==> config.mk <==
export PLATFORM = asap7
export DESIGN_NAME = e_outport_alloc_ctrl_flat
export DESIGN_NICKNAME = d
export VERILOG_FILES = /design/src/rtl/e_outport_alloc_ctrl_if.sv /design/src/rtl/e_outport_alloc_ctrl.sv /design/src/flat_wrapper.sv
export SDC_FILE = /design/constraint.sdc
export NUM_CORES = 1
export LEC_CHECK = 0
export BUFFER_PORTS_ARGS = -buffer_cell BUFx2_ASAP7_75t_R
export CAP_MARGIN = 10
export CELL_PAD_IN_SITES_DETAIL_PLACEMENT = 0
export CELL_PAD_IN_SITES_GLOBAL_PLACEMENT = 2
export CORE_MARGIN = 0.75
export CORE_UTILIZATION = 33
export CORNER = BC
export CTS_CLUSTER_DIAMETER = 50
export DETAILED_ROUTE_END_ITERATION = 7
export PLACE_DENSITY = 0.9
export SLEW_MARGIN = 20
export SYNTH_ARGS = -nofsm -noshare
export SYNTH_HDL_FRONTEND = slang
export SYNTH_SLANG_ARGS = --single-unit
==> constraint.sdc <==
# times in ps, capacitances in fF
create_clock -name clk -period 320 [get_ports clk]
set_input_delay 16 -clock clk [delete_from_list [all_inputs] [get_ports clk]]
set_output_delay 16 -clock clk [all_outputs]
set_load 2 [all_outputs]
==> src/rtl/e_outport_alloc_ctrl_if.sv <==
// e_outport_alloc_ctrl_if: arbiter, input-queue and crossbar signals of the east output allocator.
interface e_outport_alloc_ctrl_if #(parameter int CNT_W = 3);
    logic [3:0]       grant_i;
    logic [2:0]       grant_cs_i;
    logic [3:0]       flit_valid_i;
    logic [3:0]       flit_tail_i;
    logic             credit_return_i;
    logic [3:0]       pop_o;
    logic [2:0]       xbar_sel_o;
    logic             xbar_valid_o;
    logic             change_order_o;
    logic             downstream_credit_o;
    logic [CNT_W-1:0] credit_cnt_o;
    logic             credit_ovf_o;
    modport master (
        output grant_i, grant_cs_i, flit_valid_i, flit_tail_i, credit_return_i,
        input  pop_o, xbar_sel_o, xbar_valid_o, change_order_o, downstream_credit_o,
               credit_cnt_o, credit_ovf_o
    );
    modport slave (
        input  grant_i, grant_cs_i, flit_valid_i, flit_tail_i, credit_return_i,
        output pop_o, xbar_sel_o, xbar_valid_o, change_order_o, downstream_credit_o,
               credit_cnt_o, credit_ovf_o
    );
endinterface

==> src/rtl/e_outport_alloc_ctrl.sv <==
// e_outport_alloc_ctrl: wormhole lock and downstream credit control for the east output port.
module e_outport_alloc_ctrl #(
    parameter int CREDIT_DEPTH = 4,
    parameter int CNT_W        = 3
) (
    input logic                  clk,
    input logic                  reset,
    e_outport_alloc_ctrl_if.slave p
);
    typedef enum logic {IDLE, LOCKED} state_t;
    state_t           state;
    logic [3:0]       lock_src;
    logic [2:0]       lock_cs;
    logic [CNT_W-1:0] credit_cnt;
    logic             credit_ovf;
    logic             locked, has_cr, send, tail;
    logic [3:0]       src;
    always_comb begin
        locked = state == LOCKED;
        has_cr = credit_cnt != '0;
        src    = locked ? lock_src : p.grant_i;
        // Reset forces every strobe low even though inputs may still show a grant.
        send   = !reset && has_cr && |(src & p.flit_valid_i);
        tail   = send && |(src & p.flit_tail_i);
    end
    assign p.pop_o               = send ? src : 4'b0;
    assign p.xbar_sel_o          = reset ? 3'b0 : locked ? lock_cs : p.grant_cs_i;
    assign p.xbar_valid_o        = send;
    assign p.change_order_o      = tail;
    assign p.downstream_credit_o = has_cr;
    assign p.credit_cnt_o        = credit_cnt;
    assign p.credit_ovf_o        = credit_ovf;
    always_ff @(posedge clk or posedge reset) begin
        if (reset) begin
            state      <= IDLE;
            lock_src   <= '0;
            lock_cs    <= '0;
            credit_cnt <= CNT_W'(CREDIT_DEPTH);
            credit_ovf <= 1'b0;
        end else begin
            if (!locked && send && !tail) begin
                state    <= LOCKED;
                lock_src <= p.grant_i;
                lock_cs  <= p.grant_cs_i;
            end else if (locked && tail) begin
                state <= IDLE;
            end
            if (send && !p.credit_return_i)
                credit_cnt <= credit_cnt - CNT_W'(1);
            else if (!send && p.credit_return_i) begin
                if (credit_cnt == CNT_W'(CREDIT_DEPTH))
                    credit_ovf <= 1'b1;
                else
                    credit_cnt <= credit_cnt + CNT_W'(1);
            end
        end
    end
    a_grant_onehot: assert property (@(posedge clk) disable iff (reset) $onehot0(p.grant_i));
endmodule

==> src/flat_wrapper.sv <==
// flat-port wrapper written by rule: the top's interface ports become plain ports
module e_outport_alloc_ctrl_flat 
#(
    parameter int CREDIT_DEPTH = 4,
    parameter int CNT_W        = 3
)
  (clk, reset, p_grant_i, p_grant_cs_i, p_flit_valid_i, p_flit_tail_i, p_credit_return_i, p_pop_o, p_xbar_sel_o, p_xbar_valid_o, p_change_order_o, p_downstream_credit_o, p_credit_cnt_o, p_credit_ovf_o);
  e_outport_alloc_ctrl_if #(.CNT_W(CNT_W)) p_i ();
  input logic clk;
  input logic reset;
  input wire logic [$bits(p_i.grant_i)-1:0] p_grant_i;
  input wire logic [$bits(p_i.grant_cs_i)-1:0] p_grant_cs_i;
  input wire logic [$bits(p_i.flit_valid_i)-1:0] p_flit_valid_i;
  input wire logic [$bits(p_i.flit_tail_i)-1:0] p_flit_tail_i;
  input wire logic [$bits(p_i.credit_return_i)-1:0] p_credit_return_i;
  output wire logic [$bits(p_i.pop_o)-1:0] p_pop_o;
  output wire logic [$bits(p_i.xbar_sel_o)-1:0] p_xbar_sel_o;
  output wire logic [$bits(p_i.xbar_valid_o)-1:0] p_xbar_valid_o;
  output wire logic [$bits(p_i.change_order_o)-1:0] p_change_order_o;
  output wire logic [$bits(p_i.downstream_credit_o)-1:0] p_downstream_credit_o;
  output wire logic [$bits(p_i.credit_cnt_o)-1:0] p_credit_cnt_o;
  output wire logic [$bits(p_i.credit_ovf_o)-1:0] p_credit_ovf_o;
  assign p_i.grant_i = p_grant_i;
  assign p_i.grant_cs_i = p_grant_cs_i;
  assign p_i.flit_valid_i = p_flit_valid_i;
  assign p_i.flit_tail_i = p_flit_tail_i;
  assign p_i.credit_return_i = p_credit_return_i;
  assign p_pop_o = p_i.pop_o;
  assign p_xbar_sel_o = p_i.xbar_sel_o;
  assign p_xbar_valid_o = p_i.xbar_valid_o;
  assign p_change_order_o = p_i.change_order_o;
  assign p_downstream_credit_o = p_i.downstream_credit_o;
  assign p_credit_cnt_o = p_i.credit_cnt_o;
  assign p_credit_ovf_o = p_i.credit_ovf_o;
  e_outport_alloc_ctrl #(.CREDIT_DEPTH(CREDIT_DEPTH), .CNT_W(CNT_W)) u_core (.clk(clk), .reset(reset), .p(p_i));
endmodule
==> flow_summary.json, run 1 <==
{
  "drt_iter0_drc": 21,
  "m2_usage_pct": 12.4,
  "arrival_ps": 254,
  "cts_tree": "built",
  "totalWireLength_um": 262,
  "gp_congestion": 0.497,
  "finalHoldViolations": 0,
  "path_class": "flip-flop to output pin",
  "grtUsageTotal_pct": 5.96,
  "clk_pin_slew_worst_paths_ps": 15,
  "grt_busiest_layer": "M2",
  "core_um2": 36.2,
  "clock_latency_ps": 29,
  "crit_path_end_kind": "output pin",
  "powerDensity_nw_per_um2": 24600,
  "grt_pass1_vias": 1066,
  "die_w_um": 7.66,
  "vias": 1068,
  "ys_seq_area_share_pct": 36.4,
  "start_kind": "flip-flop",
  "setup_violations": 0,
  "slew_headroom_pct": 82.7,
  "routed_via_density": 5.65,
  "post_cts_resized": 0,
  "rsz0062_at_grt": "no",
  "cts_sinks": 12,
  "setup_tns_ps": 0,
  "hpwl_um": 214,
  "synth.avg_cell_area_um2": 0.125,
  "switchingPower_mw": 0.172,
  "grt-ovfl-total": 0,
  "tightest_slew_ps": 55.4,
  "drive_above_1_share_pct": 42.8,
  "diodes": 0,
  "cts_buffer_depth": 2,
  "post-route-period-util_pct": 84.4,
  "p_comb_share_pct": 59.4,
  "port_buffers": 31,
  "syn_inst": 100,
  "rows": 22,
  "ir_worst_vdd_mv": 4.13,
  "first_pass_iters": 4,
  "synth-seq-cells": 12,
  "switching_share_pct": 42.4,
  "utilization_pct": 45.7,
  "power_mw": 0.407,
  "p_int_mw": 0.234,
  "p_leak_nw": 8.03,
  "cts_htree_levels": 1,
  "ys_types": 22,
  "hold_class": "input pin to flip-flop",
  "maxCapViolCount": 0,
  "yosys_warnings": 1,
  "initial_core_util_pct": 34.5,
  "slew_violations": 0,
  "seqPwrFrac_pct": 33.2,
  "netlist_area_um2": 12.5,
  "min_period_ps": 270,
  "skew_ps": 1.63,
  "cp.required_ps": 304,
  "worstPathMaxFanout": 12,
  "grt_pass1_wl_um": 440,
  "pin_count": 32,
  "numCtsBuffers": 3,
  "cts-root-buf": "BUFx2",
  "status": "finished, final reports clean",
  "area_delta_synth_final_pct": 32.4,
  "die_h_um": 7.66,
  "drcViolationCount": 0,
  "p_clk_share_pct": 7.4,
  "m3_usage_pct": 12.1,
  "grt_max_degree": 19,
  "avgRoutedWirePerCell_um": 1.39,
  "final_nets": 165,
  "grtUsagem4_pct": 1.65,
  "ant_nets": 0,
  "dieArea_um2": 58.6,
  "fmaxAchievable_mhz": 3700
}
cell families (layout without fill, tap and decap cells):
logic type             after synthesis  in the layout  share of synthesized area, %
AO/OA/AOI/OAI                       30             30                          27.3
flip-flops                          12             12                          36.4
other                                1             12                         0.350
buffers and inverters               20             54                          10.0
AND/OR/NAND/NOR                     37             37                          26.0
cells in the final DEF, fill, tap and decap left out, drive strengths merged:
cell type | Yosys | final
BUF | 3 | 37
INV | 17 | 17
NAND2 | 12 | 12
DFFASRHQN | 12 | 12
TIEHI | 1 | 12
OA21 | 10 | 10
OR3 | 9 | 9
AND3 | 8 | 8
OA211 | 5 | 5
AO33 | 4 | 4
AOI21 | 4 | 4
AO21 | 4 | 4
AND2 | 3 | 3
NOR2 | 3 | 3
OR2 | 1 | 1
OAI22 | 1 | 1
OR4 | 1 | 1
AO221 | 1 | 1
OAI21 | 1 | 1
Yosys cell counts:
cell,count,area (um2)
TIEHIx1,1,0.0437
NAND2x1,12,1.05
AND2x2,3,0.262
OR3x1,9,0.787
AO33x2,4,0.583
AO221x1,1,0.146
AND3x1,8,0.700
OR2x2,1,0.0875
AO21x1,4,0.350
OA21x2,10,1.02
INVx3,1,0.0729
DFFASRHQNx1,12,4.55
NOR2x1,3,0.262
INVx4,1,0.0875
OA211x2,5,0.583
OAI21x1,1,0.117
BUFx3,2,0.175
AOI21x1,4,0.467
OR4x1,1,0.102
INVx1,15,0.656
BUFx12f,1,0.262
OAI22x1,1,0.146
registers in the layout, indices dropped and copies added, names as in the netlist:
signal	count
u_core.p.credit_cnt_o	3
u_core.lock_cs	3
u_core.p.credit_ovf_o	1
u_core.locked	1
u_core.lock_src	4
routing by layer:
| layer | part of all wire, % | routed length (um) |
|---|---|---|
| M6 | 0 | 0 |
| M7 | 0 | 0 |
| M3 | 50 | 131 |
| M2 | 37 | 96 |
| M5 | 4.2 | 11 |
| M4 | 8.4 | 22 |
per-stage QoR:
stage	setup slack [ps]	hold WS (ps)	instance area, um2	cells
floorplan	93.2	19.2	13.0	111
global placement	83.9	33.8	16.3	185
detailed placement	81.5	33.6	16.3	185
CTS	49.2	1.21	16.6	189
global route	41.2	0.249	16.6	189
finish	49.9	1.35	16.6	189
final timing paths:
path | start | endpoint | slack [ps] | depth (start not counted)
min in group asynchronous | reset | u_core.locked | 3 | 3
worst max-delay path | u_core.locked | p_change_order_o | 50 | 7
worst max register to register | u_core.locked | u_core.lock_cs[2] | 79 | 6
worst min-delay path | p_grant_i[2] | u_core.lock_src[2] | 1 | 3
max in group asynchronous | reset | u_core.p.credit_cnt_o[2] | 294 | 3
worst min register to register | u_core.p.credit_ovf_o | u_core.p.credit_ovf_o | 47 | 2
power by group through the flow:
stage / clock, mW / sequential [mW] / combinational (mW)
after floorplan: 0 / 0.128 / 0.213
after global placement: 0 / 0.136 / 0.241
after detailed placement: 0 / 0.137 / 0.243
after CTS: 0.0313 / 0.135 / 0.244
after global routing: 0.0333 / 0.138 / 0.254
final: 0.0300 / 0.135 / 0.242
timing repair:
action                     CTS  global route
setup buffers                0             0
hold endpoints to repair     1             0
setup endpoints to repair    0             0
hold buffers                 1             0
layout make-up:
type                    count  area, um2
fillers                   228       19.7
flip-flops and latches     12       4.55
multi-input cells          67       6.66
well taps                  44       1.28
inverters                  17      0.816
clock buffers               3      0.219
repair buffers             34       2.51
tie cells                  12      0.525
critical path, cell delays in order (launching register included):
cell and delay (ps):
DFFASRHQNx1 64, INVx4 20, OR2x2 23, AO33x2 32
OAI21x1 29, INVx3 18, OA21x2 19, BUFx2 16
Note: power is estimated with default switching activity, not from simulation.
==> run 2: changes to the inputs <==
--- a/config.mk
+++ b/config.mk
@@ -10,11 +10,11 @@
 export CELL_PAD_IN_SITES_DETAIL_PLACEMENT = 0
 export CELL_PAD_IN_SITES_GLOBAL_PLACEMENT = 2
 export CORE_MARGIN = 0.75
-export CORE_UTILIZATION = 33
+export CORE_UTILIZATION = 31
 export CORNER = BC
 export CTS_CLUSTER_DIAMETER = 50
 export DETAILED_ROUTE_END_ITERATION = 7
-export PLACE_DENSITY = 0.9
+export PLACE_DENSITY = 0.86
 export SLEW_MARGIN = 20
 export SYNTH_ARGS = -nofsm -noshare
 export SYNTH_HDL_FRONTEND = slang
==> constraint.sdc (replaced) <==
# times in ps, capacitances in fF
create_clock -name clk -period 270 [get_ports clk]
set_input_delay 13.5 -clock clk [delete_from_list [all_inputs] [get_ports clk]]
set_output_delay 13.5 -clock clk [all_outputs]
set_load 2 [all_outputs]
==> run 2 against run 1 <==
Effect of this change: clock-buffer cell count is the same; critical path type unchanged; cell count grew 2.6%; die area grew 5.2%; sequential power grew 15%; total power grew 20%; global-route usage grew 0.089 points; critical path depth is the same; register-to-register slack lost 36 ps; design area grew 1.8%; critical endpoint unchanged.
==> flow_summary.json, run 2 (same netlist as run 1, synthesis figures left out) <==
{
  "powerDensity_nw_per_um2": 28900,
  "cts_htree_levels": 1,
  "final_cell_mix": "37 x BUFx2, 15 x INVx1, 12 x NAND2x1, 12 x DFFASRHQNx1, 12 x TIEHIx1",
  "grt_pass1_vias": 1079,
  "cts_buffer_depth": 2,
  "cp_slowest_cell": "DFFASRHQNx1",
  "final_nets": 168,
  "cp.required_ps": 257,
  "p_int_mw": 0.282,
  "slew_headroom_pct": 80.1,
  "ant_nets": 0,
  "gp_congestion": 0.510,
  "crit_path_end_kind": "output pin",
  "regArea_um2": 4.55,
  "drive_above_1_share_pct": 43.9,
  "rsz0062_at_grt": "no",
  "first_pass_iters": 2,
  "tightest_slew_ps": 63.7,
  "status": "finished, final reports clean",
  "maxCapViolCount": 0,
  "area_delta_synth_final_pct": 34.7,
  "min_period_ps": 257,
  "switching_share_pct": 42.2,
  "grt_max_degree": 18,
  "dieArea_um2": 61.7,
  "cpLargestDelayFamily": "compound AO/OA/AOI/OAI gates",
  "layout_commonest_cell": "BUFx2",
  "worstPathMaxFanout": 12,
  "p_clk_share_pct": 7.4,
  "rows": 23,
  "utilization_pct": 43.0,
  "pin_count": 32,
  "stdcell_count": 194,
  "cts-root-buf": "BUFx2",
  "path_class": "flip-flop to output pin",
  "port_buffers": 31,
  "dp.cells": 188,
  "setup_tns_ps": 0,
  "p_comb_share_pct": 60.9,
  "fmaxAchievable_mhz": 3890,
  "path_buf_inv": 3,
  "path_cells": "INVx4 -> OR2x2 -> AO33x2 -> OAI21x1 -> INVx3 -> OA21x2 -> BUFx2",
  "core_um2": 39.2,
  "hold_buffers": 3,
  "drcViolationCount": 0,
  "initial_core_util_pct": 31.9,
  "numCtsBuffers": 3,
  "switchingPower_mw": 0.206,
  "cts_setup_buffers": 0,
  "largest_register": "u_core.lock_src",
  "grt_pass1_wl_um": 465,
  "setup_violations": 0,
  "multi_input_area_um2": 6.66,
  "slew_violations": 0,
  "post-route-period-util_pct": 95.1,
  "cts_tree": "built",
  "die_h_um": 7.85,
  "p_leak_nw": 8.18,
  "cts_sinks": 12,
  "grt-ovfl-total": 0,
  "ir_worst_vdd_mv": 5.04,
  "drt_iter0_drc": 14,
  "vias": 1073,
  "diodes": 0,
  "totalWireLength_um": 279,
  "hpwl_um": 227,
  "routed_via_density": 5.53,
  "grtUsageTotal_pct": 6.05,
  "avgRoutedWirePerCell_um": 1.44,
  "post_cts_resized": 0,
  "die_w_um": 7.85,
  "n_fill_cell": 250,
  "skew_ps": 1.53,
  "hold_class": "input pin to async pin",
  "finalHoldViolations": 0,
  "clock_latency_ps": 29,
  "start_kind": "flip-flop",
  "seqPwrFrac_pct": 31.7,
  "clk_pin_slew_worst_paths_ps": 15,
  "largest_reg_flops": 4,
  "arrival_ps": 243,
  "slowest_delay_ps": 51
}
run 2: cell types whose count changed in the layout (fill, tap and decap cells not counted), sizes merged:
cell  previous run  this run
BUF             37        40
run 2: per-layer routing:
layer,vias up,routed length [um],track usage [%]
M7,-,0,0
M6,0,0,0
M5,0,10,2.07
M4,14,35,2.45
M3,61,131,12.4
M2,566,102,12.7
M1,432,-,-
run 2: power groups by stage:
stage	Combinational, mW	Sequential [mW]	Clock (mW)
after floorplan	0.252	0.152	0
after global placement	0.295	0.157	0
after detailed placement	0.298	0.157	0
after CTS	0.300	0.155	0.0366
after global routing	0.313	0.158	0.0389
final	0.297	0.155	0.0359
run 2: final timing paths:
path,to,from,slack (ps),cells after the start
min in group clk,u_core.lock_src[1],p_grant_i[1],9,4
max in group asynchronous,u_core.p.credit_cnt_o[2],reset,244,3
setup reg to reg,u_core.p.credit_cnt_o[1],u_core.locked,42,7
hold reg to reg,u_core.p.credit_ovf_o,u_core.p.credit_ovf_o,46,2
hold / removal,u_core.p.credit_cnt_o[0],reset,3,3
setup / recovery,p_change_order_o,u_core.locked,13,7
run 2: through the flow:
stage               instance area [um2]  total power, mW  setup slack (ps)  hold slack [ps]
finish                             16.9            0.487              13.1             2.63
CTS                                16.9            0.491              12.4             2.06
floorplan                          13.0            0.404              43.2             16.7
global placement                   16.4            0.452              45.2             30.6
detailed placement                 16.4            0.454              43.0             30.3
global route                       16.9            0.510              3.21             2.18
run 2: worst reg2reg max path, stage by stage (launching register included):
cell	delay (ps)
DFFASRHQNx1	51
INVx4	16
OR2x2	23
AO33x2	33
OAI21x1	35
INVx3	20
OR3x1	23
OA211x2	25
run 2: layout make-up:
type	instances	share of cell area (%)
Sequential cell	12	27.0
Timing Repair Buffer	37	16.3
Tie cell	12	3.11
Tap cell	46	7.96
Inverter	17	4.84
Multi-Input combinational cell	67	39.5
Clock buffer	3	1.30
